## src/rtl/fc_layer_seq_if.sv

```systemverilog
// Activation input stream and requantised result stream of the FC layer sequencer.
interface fc_layer_seq_if #(
  parameter int WIDTH = 8
);
  logic             s_valid;
  logic             s_ready;
  logic [WIDTH-1:0] s_data;
  logic             s_last;
  logic             m_valid;
  logic             m_ready;
  logic [WIDTH-1:0] m_data;

  modport master (
    output s_valid, s_data, s_last, m_ready,
    input  s_ready, m_valid, m_data
  );

  modport slave (
    input  s_valid, s_data, s_last, m_ready,
    output s_ready, m_valid, m_data
  );
endinterface

```

## src/rtl/fc_layer_seq.sv

```systemverilog
// Sequencer for a combinational FC layer: deserialise, settle, capture, requantise, stream out.
// Optional macro FC_SEQ_OVERLAP_EN: load the next frame while the previous result waits in OUT.
//
// state  | meaning
// LOAD   | accepting activation beats into the buffer
// SETTLE | buffer held stable while the layer settles; sum captured when cnt reaches 0
// OUT    | requantised result presented on the output stream
module fc_layer_seq #(
  parameter int WIDTH  = 8,
  parameter int IN     = 128,
  parameter int SUM_W  = 23,
  parameter int SETTLE = 2,
  parameter int SHIFT  = 4
) (
  input  logic                  clk,
  input  logic                  rst_n,
  fc_layer_seq_if.slave         io,
  output logic [IN*WIDTH-1:0]   x_bus,
  input  logic [SUM_W-1:0]      z_in,
  output logic                  busy,
  output logic                  err_len
);

  localparam int IDX_W = (IN > 1) ? $clog2(IN) : 1;
  localparam int CNT_W = $clog2(SETTLE) + 1;

  typedef enum logic [1:0] {
    LOAD   = 2'd0,
    SETTLE_ST = 2'd1,
    OUT    = 2'd2
  } state_t;

  state_t             state;
  logic [IDX_W-1:0]   idx;
  logic [CNT_W-1:0]   cnt;
`ifdef FC_SEQ_OVERLAP_EN
  logic               pending;
`endif

  logic               hs_in;
  logic               hs_out;
  logic               last_idx;
  logic               frame_done;
  logic [SUM_W-1:0]   z_sh;
  logic [WIDTH-1:0]   z_sat;

  assign hs_in      = io.s_valid & io.s_ready;
  assign hs_out     = io.m_valid & io.m_ready;
  assign last_idx   = (idx == IDX_W'(IN - 1));
  assign frame_done = hs_in & last_idx;

  assign z_sh  = z_in >> SHIFT;
  assign z_sat = (|z_sh[SUM_W-1:WIDTH]) ? {WIDTH{1'b1}} : z_sh[WIDTH-1:0];

  always_ff @(posedge clk or negedge rst_n) begin
    if (!rst_n) begin
      state      <= LOAD;
      idx        <= '0;
      cnt        <= '0;
      x_bus      <= '0;
      io.s_ready <= 1'b1;
      io.m_valid <= 1'b0;
      io.m_data  <= '0;
      busy       <= 1'b0;
      err_len    <= 1'b0;
`ifdef FC_SEQ_OVERLAP_EN
      pending    <= 1'b0;
`endif
    end else begin
      // Beats are only accepted while s_ready is high, so this is shared by LOAD and overlapped OUT.
      if (hs_in) begin
        x_bus[idx*WIDTH +: WIDTH] <= io.s_data;
        if (last_idx || io.s_last) idx <= '0;
        else                       idx <= idx + 1'b1;
        // s_last missing on the final beat, or present on an earlier one
        if (last_idx != io.s_last) err_len <= 1'b1;
      end

      case (state)
        LOAD: begin
          if (frame_done) begin
            state      <= SETTLE_ST;
            cnt        <= CNT_W'(SETTLE - 1);
            io.s_ready <= 1'b0;
            busy       <= 1'b1;
          end
        end

        SETTLE_ST: begin
          if (cnt == '0) begin
            io.m_data  <= z_sat;
            io.m_valid <= 1'b1;
            state      <= OUT;
`ifdef FC_SEQ_OVERLAP_EN
            io.s_ready <= 1'b1;
`endif
          end else begin
            cnt <= cnt - 1'b1;
          end
        end

        OUT: begin
`ifdef FC_SEQ_OVERLAP_EN
          if (hs_out) begin
            io.m_valid <= 1'b0;
            if (pending || frame_done) begin
              pending    <= 1'b0;
              state      <= SETTLE_ST;
              cnt        <= CNT_W'(SETTLE - 1);
              io.s_ready <= 1'b0;
            end else begin
              state      <= LOAD;
              io.s_ready <= 1'b1;
              busy       <= 1'b0;
            end
          end else if (frame_done) begin
            pending    <= 1'b1;
            io.s_ready <= 1'b0;
          end
`else
          if (hs_out) begin
            io.m_valid <= 1'b0;
            state      <= LOAD;
            io.s_ready <= 1'b1;
            busy       <= 1'b0;
          end
`endif
        end

        default: begin
          state      <= LOAD;
          io.s_ready <= 1'b1;
          io.m_valid <= 1'b0;
          busy       <= 1'b0;
        end
      endcase
    end
  end

endmodule
```

## src/flat_wrapper.sv

```systemverilog
// flat-port wrapper written by rule: the top's interface ports become plain ports
module fc_layer_seq_flat 
#(
  parameter int WIDTH  = 8,
  parameter int IN     = 128,
  parameter int SUM_W  = 23,
  parameter int SETTLE = 2,
  parameter int SHIFT  = 4
)
  (clk, rst_n, x_bus, z_in, busy, err_len, io_s_valid, io_s_data, io_s_last, io_m_ready, io_s_ready, io_m_valid, io_m_data);
  fc_layer_seq_if #(.WIDTH(WIDTH)) io_i ();
  input  logic clk;
  input  logic rst_n;
  output logic [IN*WIDTH-1:0] x_bus;
  input  logic [SUM_W-1:0] z_in;
  output logic busy;
  output logic err_len;
  input wire logic [$bits(io_i.s_valid)-1:0] io_s_valid;
  input wire logic [$bits(io_i.s_data)-1:0] io_s_data;
  input wire logic [$bits(io_i.s_last)-1:0] io_s_last;
  input wire logic [$bits(io_i.m_ready)-1:0] io_m_ready;
  output wire logic [$bits(io_i.s_ready)-1:0] io_s_ready;
  output wire logic [$bits(io_i.m_valid)-1:0] io_m_valid;
  output wire logic [$bits(io_i.m_data)-1:0] io_m_data;
  assign io_i.s_valid = io_s_valid;
  assign io_i.s_data = io_s_data;
  assign io_i.s_last = io_s_last;
  assign io_i.m_ready = io_m_ready;
  assign io_s_ready = io_i.s_ready;
  assign io_m_valid = io_i.m_valid;
  assign io_m_data = io_i.m_data;
  fc_layer_seq #(.WIDTH(WIDTH), .IN(IN), .SUM_W(SUM_W), .SETTLE(SETTLE), .SHIFT(SHIFT)) u_core (.clk(clk), .rst_n(rst_n), .io(io_i), .x_bus(x_bus), .z_in(z_in), .busy(busy), .err_len(err_len));
endmodule
```

## config.mk

```make
export PLATFORM = asap7
export DESIGN_NAME = fc_layer_seq_flat
export DESIGN_NICKNAME = d
export VERILOG_FILES = /design/src/rtl/fc_layer_seq_if.sv /design/src/rtl/fc_layer_seq.sv /design/src/flat_wrapper.sv
export SDC_FILE = /design/constraint.sdc
export NUM_CORES = 2
export LEC_CHECK = 0
export ABC_AREA = 0
export ABC_CLOCK_PERIOD_IN_PS = 818
export BUFFER_PORTS_ARGS = -buffer_cell BUFx2_ASAP7_75t_R
export CAP_MARGIN = 40
export CORE_MARGIN = 2
export CORE_UTILIZATION = 25
export CORNER = WC
export CTS_CLUSTER_SIZE = 40
export DETAILED_ROUTE_END_ITERATION = 12
export GPL_ROUTABILITY_DRIVEN = 0
export GPL_TIMING_DRIVEN = 0
export PLACE_DENSITY = 0.51
export SKIP_CTS_REPAIR_TIMING = 1
export SLEW_MARGIN = 20
export SYNTH_ARGS = -nofsm -noshare
export SYNTH_HDL_FRONTEND = slang
export SYNTH_SLANG_ARGS = --single-unit
```

## constraint.sdc

```tcl
# times in ps, capacitances in fF
create_clock -name clk -period 818 [get_ports clk]
set_input_delay 81.8 -clock clk [delete_from_list [all_inputs] [get_ports clk]]
set_output_delay 81.8 -clock clk [all_outputs]
set_load 0.5 [all_outputs]
```

## asap7_excerpts/config.mk

```make
# From asap7/config.mk (excerpt)
# The design's config.mk overrides what is set with ?=.
export DONT_USE_CELLS          = *x1p*_ASAP7* *xp*_ASAP7*
export DONT_USE_CELLS          += SDF* ICG*
export IO_PLACER_H             ?= M4
export IO_PLACER_V             ?= M5
export PLACE_DENSITY ?= 0.60
export MIN_ROUTING_LAYER       ?= M2
export MIN_CLK_ROUTING_LAYER   ?= M4
export MAX_ROUTING_LAYER       ?= M7
```

## asap7_excerpts/tech.lef

```lef
# From asap7/lef/asap7_tech_1x_201209.lef (excerpt)
LAYER M2
  TYPE ROUTING ;
  DIRECTION HORIZONTAL ;
  WIDTH 0.018 ;
  PITCH 0.045 0.036 ;
END M2
LAYER M3
  TYPE ROUTING ;
  DIRECTION VERTICAL ;
  PITCH 0.036 ;
  WIDTH 0.018 ;
END M3
LAYER M4
  TYPE ROUTING ;
  DIRECTION HORIZONTAL ;
  PITCH 0.048 ;
  WIDTH 0.024 ;
END M4
LAYER M5
  TYPE ROUTING ;
  DIRECTION VERTICAL ;
  PITCH 0.048 ;
  WIDTH 0.024 ;
END M5
LAYER M6
  TYPE ROUTING ;
  DIRECTION HORIZONTAL ;
  PITCH 0.064 ;
  WIDTH 0.032 ;
END M6
LAYER M7
  TYPE ROUTING ;
  DIRECTION VERTICAL ;
  PITCH 0.064 ;
  WIDTH 0.032 ;
  TYPE ROUTING ;
  DIRECTION VERTICAL ;
END M7
# From asap7/lef/asap7sc7p5t_28_R_1x_220121a.lef (excerpt)
SITE asap7sc7p5t
  CLASS CORE ;
  SIZE 0.054 BY 0.270 ;
END asap7sc7p5t
```

## asap7_excerpts/setRC.tcl

```tcl
# From asap7/setRC.tcl (excerpt)
# Resistance in kohm and capacitance in fF, per um of wire. Final timing uses extracted values instead.
set_layer_rc -layer M2 -resistance 4.62311E-02 -capacitance 1.84542E-01
set_layer_rc -layer M3 -resistance 3.63251E-02 -capacitance 1.53955E-01
set_layer_rc -layer M4 -resistance 2.03083E-02 -capacitance 1.89434E-01
set_layer_rc -layer M5 -resistance 1.93005E-02 -capacitance 1.71593E-01
set_layer_rc -layer M6 -resistance 1.18619E-02 -capacitance 1.76146E-01
set_layer_rc -layer M7 -resistance 1.25311E-02 -capacitance 1.47030E-01
set_wire_rc -signal -resistance 3.23151E-02 -capacitance 1.73323E-01
set_wire_rc -clock -resistance 5.13971E-02 -capacitance 1.44549E-01
```

## asap7_excerpts/cells.lib

```liberty
/* An excerpt, not the whole library; the values are those that the flow read. Cells: for some kinds
   of gate, the type with the most instances after synthesis. It also covers part of the worst setup
   path after synthesis. Some of that path's arcs have their delay table, with only the index points
   near the path's slews and loads. Of an arc's conditions, only those that set its delay on the
   path are kept. The other tables are samples, cut to their first index points. All files have the
   units and conditions of the first. Everything else is left out. */
/* asap7/lib/NLDM/asap7sc7p5t_AO_RVT_SS_nldm_211120.lib.gz */
library (asap7sc7p5t_AO_RVT_SS_nldm_211120) {
  delay_model : table_lookup;
  capacitive_load_unit (1,ff);
  leakage_power_unit : "1pW";
  time_unit : "1ps";
  voltage_unit : "1V";
  input_threshold_pct_fall : 50;
  input_threshold_pct_rise : 50;
  nom_temperature : 100;
  nom_voltage : 0.63;
  output_threshold_pct_fall : 50;
  output_threshold_pct_rise : 50;
  slew_lower_threshold_pct_fall : 10;
  slew_lower_threshold_pct_rise : 10;
  slew_upper_threshold_pct_fall : 90;
  slew_upper_threshold_pct_rise : 90;
  operating_conditions (PVT_0P63V_100C) {
    process : 1;
    temperature : 100;
    voltage : 0.63;
  }
  cell (AO21x1_ASAP7_75t_R) {
    area : 0.08748;
    leakage_power () {
      value : 1595.57;
    }
    pin (Y) {
      direction : output;
      function : "(A1 * A2) + (B)";
      max_capacitance : 46.08;
    }
    pin (A1) {
      direction : input;
      capacitance : 0.514506;
      rise_capacitance : 0.514506;
      fall_capacitance : 0.50706;
    }
    pin (A2) {
      direction : input;
      capacitance : 0.528252;
      rise_capacitance : 0.528014;
      fall_capacitance : 0.528252;
    }
    pin (B) {
      direction : input;
      capacitance : 0.529141;
      rise_capacitance : 0.525341;
      fall_capacitance : 0.529141;
    }
  }
}
/* asap7/lib/NLDM/asap7sc7p5t_INVBUF_RVT_SS_nldm_220122.lib.gz */
library (asap7sc7p5t_INVBUF_RVT_SS_nldm_211120) {
  lu_table_template (delay_template_7x7_x1) {
    variable_1 : input_net_transition;
    variable_2 : total_output_net_capacitance;
  }
  cell (BUFx6f_ASAP7_75t_R) {
    area : 0.1458;
    pin (Y) {
      direction : output;
      function : "A";
      max_capacitance : 184.32;
      timing () {
        related_pin : "A";
        timing_sense : positive_unate;
        timing_type : combinational;
        cell_fall (delay_template_7x7_x1) {
          index_1 ("20, 40, 80");
          index_2 ("2.88, 5.76, 11.52");
          values ( \
            "28.8082, 32.1925, 37.8381", \
            "35.6888, 39.0962, 44.7122", \
            "45.8207, 49.4843, 55.4354" \
          );
        }
      }
    }
    pin (A) {
      direction : input;
      capacitance : 1.11924;
      rise_capacitance : 1.11924;
      fall_capacitance : 1.11802;
    }
  }
  cell (INVx1_ASAP7_75t_R) {
    area : 0.04374;
    leakage_power () {
      value : 707.158;
    }
    pin (Y) {
      direction : output;
      function : "!A";
      max_capacitance : 46.08;
    }
    pin (A) {
      direction : input;
      capacitance : 0.578766;
      rise_capacitance : 0.578766;
      fall_capacitance : 0.578112;
    }
  }
}
/* asap7/lib/NLDM/asap7sc7p5t_OA_RVT_SS_nldm_211120.lib.gz */
library (asap7sc7p5t_OA_RVT_SS_nldm_211120) {
  lu_table_template (delay_template_7x7_x1) {
    variable_1 : input_net_transition;
    variable_2 : total_output_net_capacitance;
  }
  cell (OA21x2_ASAP7_75t_R) {
    area : 0.10206;
    leakage_power () {
      value : 2495.68;
    }
    pin (Y) {
      direction : output;
      function : "(A1 * B) + (A2 * B)";
      max_capacitance : 92.16;
      timing () {
        related_pin : "B";
        timing_sense : positive_unate;
        timing_type : combinational;
        when : "(A1 * !A2)";
        cell_rise (delay_template_7x7_x1) {
          index_1 ("20, 40");
          index_2 ("1.44, 2.88");
          values ( \
            "35.238, 41.0318", \
            "40.1875, 45.9779" \
          );
        }
      }
    }
    pin (A1) {
      direction : input;
      capacitance : 0.513005;
      rise_capacitance : 0.508331;
      fall_capacitance : 0.513005;
    }
    pin (A2) {
      direction : input;
      capacitance : 0.542924;
      rise_capacitance : 0.542924;
      fall_capacitance : 0.542145;
    }
    pin (B) {
      direction : input;
      capacitance : 0.531608;
      rise_capacitance : 0.531608;
      fall_capacitance : 0.525547;
    }
  }
}
/* asap7/lib/NLDM/asap7sc7p5t_SEQ_RVT_SS_nldm_220123.lib */
library (asap7sc7p5t_SEQ_RVT_SS_nldm_220123) {
  power_lut_template (passive_power_template_7x1) {
    variable_1 : input_transition_time;
  }
  cell (DFFASRHQNx1_ASAP7_75t_R) {
    area : 0.37908;
    leakage_power () {
      value : 4004.39;
    }
    pin (QN) {
      direction : output;
      function : "IQN";
      max_capacitance : 46.08;
    }
    pin (CLK) {
      direction : input;
      capacitance : 0.433982;
      rise_capacitance : 0.433982;
      fall_capacitance : 0.433396;
      internal_power () {
        when : "(!D * !RESETN * !SETN * !QN)";
        rise_power (passive_power_template_7x1) {
          index_1 ("5, 10");
          values ( \
            "0.212268, 0.210696" \
          );
        }
      }
    }
    pin (D) {
      direction : input;
      capacitance : 0.527811;
      rise_capacitance : 0.527811;
      fall_capacitance : 0.521693;
    }
    pin (RESETN) {
      direction : input;
      capacitance : 0.704025;
      rise_capacitance : 0.704025;
      fall_capacitance : 0.701066;
    }
    pin (SETN) {
      direction : input;
      capacitance : 1.02641;
      rise_capacitance : 1.02641;
      fall_capacitance : 1.0259;
    }
    ff (IQN,IQNN) {
      clear : "!SETN";
      clocked_on : "CLK";
      next_state : "!D";
      preset : "!RESETN";
    }
  }
}
/* asap7/lib/NLDM/asap7sc7p5t_SIMPLE_RVT_SS_nldm_211120.lib.gz */
library (asap7sc7p5t_SIMPLE_RVT_SS_nldm_211120) {
  lu_table_template (delay_template_7x7_x1) {
    variable_1 : input_net_transition;
    variable_2 : total_output_net_capacitance;
  }
  cell (AND5x2_ASAP7_75t_R) {
    area : 0.2916;
    pin (Y) {
      direction : output;
      function : "(A * B * C * D * E)";
      max_capacitance : 368.64;
      timing () {
        related_pin : "E";
        timing_sense : positive_unate;
        timing_type : combinational;
        cell_fall (delay_template_7x7_x1) {
          index_1 ("10, 20, 40");
          index_2 ("5.76, 11.52");
          values ( \
            "55.6332, 70.9445", \
            "59.0168, 74.3137", \
            "66.7315, 81.8753" \
          );
        }
      }
    }
    pin (A) {
      direction : input;
      capacitance : 0.930814;
      rise_capacitance : 0.92823;
      fall_capacitance : 0.930814;
    }
    pin (B) {
      direction : input;
      capacitance : 0.885103;
      rise_capacitance : 0.885103;
      fall_capacitance : 0.854227;
    }
    pin (C) {
      direction : input;
      capacitance : 0.912315;
      rise_capacitance : 0.912315;
      fall_capacitance : 0.880803;
    }
    pin (D) {
      direction : input;
      capacitance : 0.881985;
      rise_capacitance : 0.881985;
      fall_capacitance : 0.84316;
    }
    pin (E) {
      direction : input;
      capacitance : 0.86807;
      rise_capacitance : 0.86807;
      fall_capacitance : 0.830195;
    }
  }
  cell (NAND2x1_ASAP7_75t_R) {
    area : 0.08748;
    leakage_power () {
      value : 1019.9;
    }
    pin (Y) {
      direction : output;
      function : "(!A) + (!B)";
      max_capacitance : 46.08;
      timing () {
        related_pin : "B";
        timing_sense : negative_unate;
        timing_type : combinational;
        cell_rise (delay_template_7x7_x1) {
          index_1 ("10, 20");
          index_2 ("0.72, 1.44, 2.88");
          values ( \
            "13.9611, 18.9133, 28.3629", \
            "17.548, 22.3197, 31.8669" \
          );
        }
      }
    }
    pin (A) {
      direction : input;
      capacitance : 0.924899;
      rise_capacitance : 0.924899;
      fall_capacitance : 0.89242;
    }
    pin (B) {
      direction : input;
      capacitance : 0.924444;
      rise_capacitance : 0.924352;
      fall_capacitance : 0.924444;
    }
  }
  cell (OR4x1_ASAP7_75t_R) {
    area : 0.10206;
    pin (Y) {
      direction : output;
      function : "(A) + (B) + (C) + (D)";
      max_capacitance : 46.08;
      timing () {
        related_pin : "B";
        timing_sense : positive_unate;
        timing_type : combinational;
        cell_fall (delay_template_7x7_x1) {
          index_1 ("10, 20, 40, 80");
          index_2 ("0.72, 1.44");
          values ( \
            "54.46, 60.7786", \
            "56.2461, 62.5703", \
            "60.2463, 66.5584", \
            "68.0551, 74.5163" \
          );
        }
      }
    }
    pin (A) {
      direction : input;
      capacitance : 0.553988;
      rise_capacitance : 0.553988;
      fall_capacitance : 0.55117;
    }
    pin (B) {
      direction : input;
      capacitance : 0.50988;
      rise_capacitance : 0.503481;
      fall_capacitance : 0.50988;
    }
    pin (C) {
      direction : input;
      capacitance : 0.505853;
      rise_capacitance : 0.497947;
      fall_capacitance : 0.505853;
    }
    pin (D) {
      direction : input;
      capacitance : 0.524946;
      rise_capacitance : 0.515291;
      fall_capacitance : 0.524946;
    }
  }
}
```

; Use of the excerpt's cells after synthesis
[synth_cell_usage]
columns = cell, n, area_um2
row1 = INVx1, 1064, 46.539
row2 = DFFASRHQNx1, 1047, 396.897
row3 = AO21x1, 583, 51.001
row4 = NAND2x1, 464, 40.591
row5 = OA21x2, 452, 46.131
row6 = OR4x1, 44, 4.491
row7 = BUFx6f, 7, 1.021
row8 = AND5x2, 2, 0.583
row9 = types not in the excerpt (28), 1362, 121.918
row10 = all cells, 5025, 709.171

; Worst setup path after synthesis, arc by arc
; Ideal clock, no wire load.
[synth_path_start]
kind = reg2reg
launch_clock_arrival_ps = 0.0
[synth_path_arcs]
columns = cell, pins, edges, input_slew_ps, fanout, load_fF, cell_delay_ps
row1 = DFFASRHQNx1, CLK to QN, rise to fall, 0.0, 1, 1.12, 83.7
row2 = BUFx6f, A to Y, fall to fall, 40.5, 7, 4.39, 37.6
row3 = AND5x2, E to Y, fall to fall, 15.5, 10, 8.16, 63.9
row4 = OR4x1, C to Y, fall to fall, 49.2, 2, 1.62, 71.3
row5 = BUFx6f, A to Y, fall to fall, 32.1, 10, 10.95, 41.4
row6 = OR4x1, B to Y, fall to fall, 25.8, 1, 0.59, 56.2
row7 = BUFx3, A to Y, fall to fall, 21.4, 7, 6.66, 41.2
row8 = BUFx6f, A to Y, fall to fall, 29.3, 10, 6.19, 35.8
row9 = NAND2x1, B to Y, fall to rise, 18.0, 1, 0.53, 15.6
row10 = OA21x2, B to Y, rise to rise, 26.7, 1, 0.53, 33.2
[synth_capture]
arrival_ps = 479.9
t_required_ps = 783.9
path_slack_ps = 304.0

==> impl_summary.log <==
[metrics] result of the run: completed
[metrics] highest fanout seen on the critical path: 10
[metrics] Psw: between 0.7 and 0.8 mW
[metrics] Tmin final: 698 ps
[metrics] Worst Path Buf+Inv: 3
[metrics] category of the critical setup timing path: reg -> reg
[metrics] M3 capacity usage during global routing: about 23%
[metrics] I/O pin count: 1,072
[metrics] number of distinct standard cells referenced by the synthesized netlist: 36
[metrics] CTS tree: built
[metrics] kind of start point of the critical path: flop
[metrics] ys async rst share: 100%
[metrics] most used flip-flop cell after synthesis: DFFASRHQNx1
[metrics] FILL cells: between 10,000 and 15,000
[metrics] final-report setup violation count: 0
[metrics] Hold WC Path Type: in -> reg
[metrics] clock edge transition at the registers on the reported setup and hold paths: roughly 27 ps
[metrics] Floorplan Core Area: 2810 sq um
[metrics] worst clock skew: 15.6 ps
[metrics] floorplan die height: roughly 57 um
[metrics] setup repair after global routing missed its margin: false
[metrics] cell taking the most area after synthesis: DFFASRHQNx1
[metrics] warnings from Yosys: 1
[metrics] number of levels in the clock H-tree: 3
[metrics] Die X-Extent: about 57 um
[metrics] GR Util M2: 25.1%
[metrics] worst vdd ir: 0.00156 V
[metrics] share of the clock period used by the worst path after layout: 85.3%
[metrics] combined area of the multi-input logic cells: 236 sq um
[metrics] area occupied by registers: 397 sq um
[metrics] via count normalized by instance count: 7.52
[metrics] Port-buffer cells: 1,063
[metrics] cells taking the most area after synthesis: DFFASRHQNx1 56%, AO21x1 7.2%, INVx1 6.6%, OA21x2 6.5%, NAND2x1 5.7%
[metrics] count of nets after finishing: about 7,300
[metrics] post-synth design cell area: 709 sq um
[metrics] Die Outline Area: 3280 sq um
[metrics] Cell Pwr Density: about 2900 nW/um^2
[metrics] global-route wire length before repair: 42,900 um
[metrics] routed via count: 59,400
[metrics] master of the slowest instance on the critical path: BUFx2
[metrics] post-placement setup slack: 147 ps
[metrics] cell chosen for the clock root: BUFx16f
[metrics] final-layout setup total negative slack: 0 ps
[metrics] number of clock sinks: between 1,000 and 1,500
[metrics] slack of the critical path: 120 ps
[metrics] share of total power consumed by net switching: 28.6%
[metrics] pin count of the biggest net entering global routing: 58
[metrics] internal power of the cells: 1.86 mW
[metrics] final wirelength: 33,500 um
[metrics] actual slew at the worst max-slew pin: 237 ps
[metrics] number of standard cells in the final layout excluding fillers: slightly below 8,000
[metrics] Clk Latency, worst-skew pair: 140 ps
[metrics] HPWL after detailed placement: 26,200 um
[metrics] data required time at the worst endpoint: 919 ps
[metrics] top cell family by delay on the critical path: simple AND/OR/NAND/NOR gates
[metrics] dpl cells: 7,750
[metrics] Leak Pwr: 9530 nW
[metrics] via count of the first global-routing pass: between 40,000 and 50,000
[metrics] most frequent cells after synthesis: 1,064 x INVx1, 1,047 x DFFASRHQNx1, 583 x AO21x1
[metrics] synthesis-stage register bit count: 1,047
[metrics] Yosys top cell area share: 56.0%
[metrics] number of nets with antenna violations after detailed routing: 0
[metrics] M4 capacity usage during global routing: under 10%
[metrics] Hold Fails Final Rpt: 0
[metrics] number of max-slew violations in the final report: 0
[metrics] ratio of cells with drive above 1 in the final layout: 30.8%
[metrics] total iterations of the first detailed-routing run: 6
[metrics] kind of end point of the critical path: flop
[metrics] layout-stage area growth over the synthesis result: 26.5%
[metrics] Iter 0 DRT Violations: 1,433
[metrics] max incr delay on CP: 98 ps
[metrics] arrival time at the worst endpoint: 799 ps
[metrics] worst slew margin relative to its limit: 26.0%
[metrics] Design Power: about 2.6 mW
[metrics] total clock buffers created by CTS: 68
[metrics] relative contribution of the clock network to total power: 45.0%
[metrics] sequential share of the synthesized area: 56.0%
[metrics] Std-Cell Rows: 196
[metrics] layer with the highest usage: M2
[metrics] sequential fraction of design power: about two fifths
[metrics] Post-route DRC: 0
[metrics] starting utilization of the core area: 25.2%
[metrics] residual overflow from global routing: 0
[metrics] Gate power share: 15.0%
[metrics] global routing usage summed across all routing layers: 11.7%
[metrics] number of instances in the synthesized netlist: approximately 5,000
[metrics] Wirelength per Cell: between 4 and 5 um
[metrics] mean post-synth cell area: 0.141 sq um
[metrics] Max Freq: approximately 1400 MHz
[metrics] CTS max path bufs: 3
[metrics] cell breakdown of the critical path: BUFx6f -> AND5x2 -> OR3x1 -> NAND2x1 -> BUFx3 -> AND2x2 -> BUFx2 -> OA21x2
[metrics] # Max-Cap Violations: 0
[metrics] Ant. Diodes: 0
[metrics] most numerous cell in the Yosys netlist: INVx1
cells in the final DEF (no fill, tap or decap), types with 41 or more instances in the layout:
cell type	n
DFFASRHQNx1	1047
BUFx24	78
AO21x1	583
NOR2x1	396
AND2x2	147
AND4x1	152
OR3x1	41
OA21x2	452
TIEHIx1	1047
INVx1	1063
BUFx3	91
OR4x1	44
BUFx2	1367
NAND2x1	464
AND3x1	146
layout make-up:
class                   count  share of cell area (%)
clock inverters            35                   0.551
multi-input cells        2534                    26.3
well taps                 590                    1.92
flip-flops and latches   1047                    44.2
plain buffers             378                    3.29
repair buffers           1109                    9.92
tie cells                1047                    5.10
inverters                1065                    5.19
clock buffers              86                    3.48
flip-flops by register name, summed over array words and instances, names as in the netlist:
| register | flops |
|---|---|
| u_core.x_bus | 1024 |
| u_core.io.m_data | 8 |
| u_core.idx | 7 |
| u_core.cnt | 2 |
| u_core.state | 2 |
| u_core.busy | 1 |
| u_core.err_len | 1 |
| u_core.io.m_valid | 1 |
| u_core.io.s_ready | 1 |
routing by layer:
metal  vias to the layer above  wire (um)  share of wire, %
M1                       18900          -                 -
M2                       34500      11900                36
M3                        4959      15300                46
M4                         995       4650                14
M5                          27       1520               4.5
M6                          10         14             0.042
M7                           -         33             0.099
per-stage QoR:
step / utilization (%) / hold WS (ps) / cell area [sq um]
after floorplan: - / 39.0 / 755
after global placement: 30.2 / 83.1 / 850
after detailed placement: 30.5 / 84.1 / 860
after CTS: 31.8 / -70.3 / 896
after global routing: 31.9 / 13.5 / 897
final: 31.9 / 22.4 / 897
worst paths after layout:
| check | start | slack (ps) | depth (start not counted) | to |
|---|---|---|---|---|
| setup / recovery | u_core.idx[4] | 120 | 8 | u_core.x_bus[333] |
| hold / removal | z_in[10] | 22 | 5 | u_core.io.m_data[6] |
| setup reg to reg | u_core.idx[4] | 120 | 8 | u_core.x_bus[333] |
| hold reg to reg | u_core.io.m_data[7] | 84 | 1 | u_core.io.m_data[7] |
| max in group asynchronous | rst_n | 343 | 9 | u_core.x_bus[328] |
| min in group asynchronous | rst_n | 28 | 4 | u_core.x_bus[230] |
cells by family after synthesis:
logic type      Yosys count  share of synthesized area (%)
other cells               1                        0.00617
buf+inv                1443                           10.7
flops                  1047                           56.0
compound gates         1071                           14.4
simple gates           1454                           18.7
xor+xnor                  9                          0.206
tightest hold or removal path: cells and delay by family:
| family | cells | cell delay (ps) |
|---|---|---|
| buffers and inverters | 4 | 90 |
| AOI/OAI and AO/OA | 1 | 15 |
power by group through the flow:
stage | sequential (mW) | clock, mW | combinational (mW)
final | 1.05 | 1.18 | 0.392
after global routing | 1.05 | 1.22 | 0.412
after CTS | 1.05 | 1.18 | 0.390
after detailed placement | 1.07 | 0 | 0.388
after global placement | 1.13 | 0 | 0.375
after floorplan | 1.06 | 0 | 0.209
(Power assumes the default switching activity.)
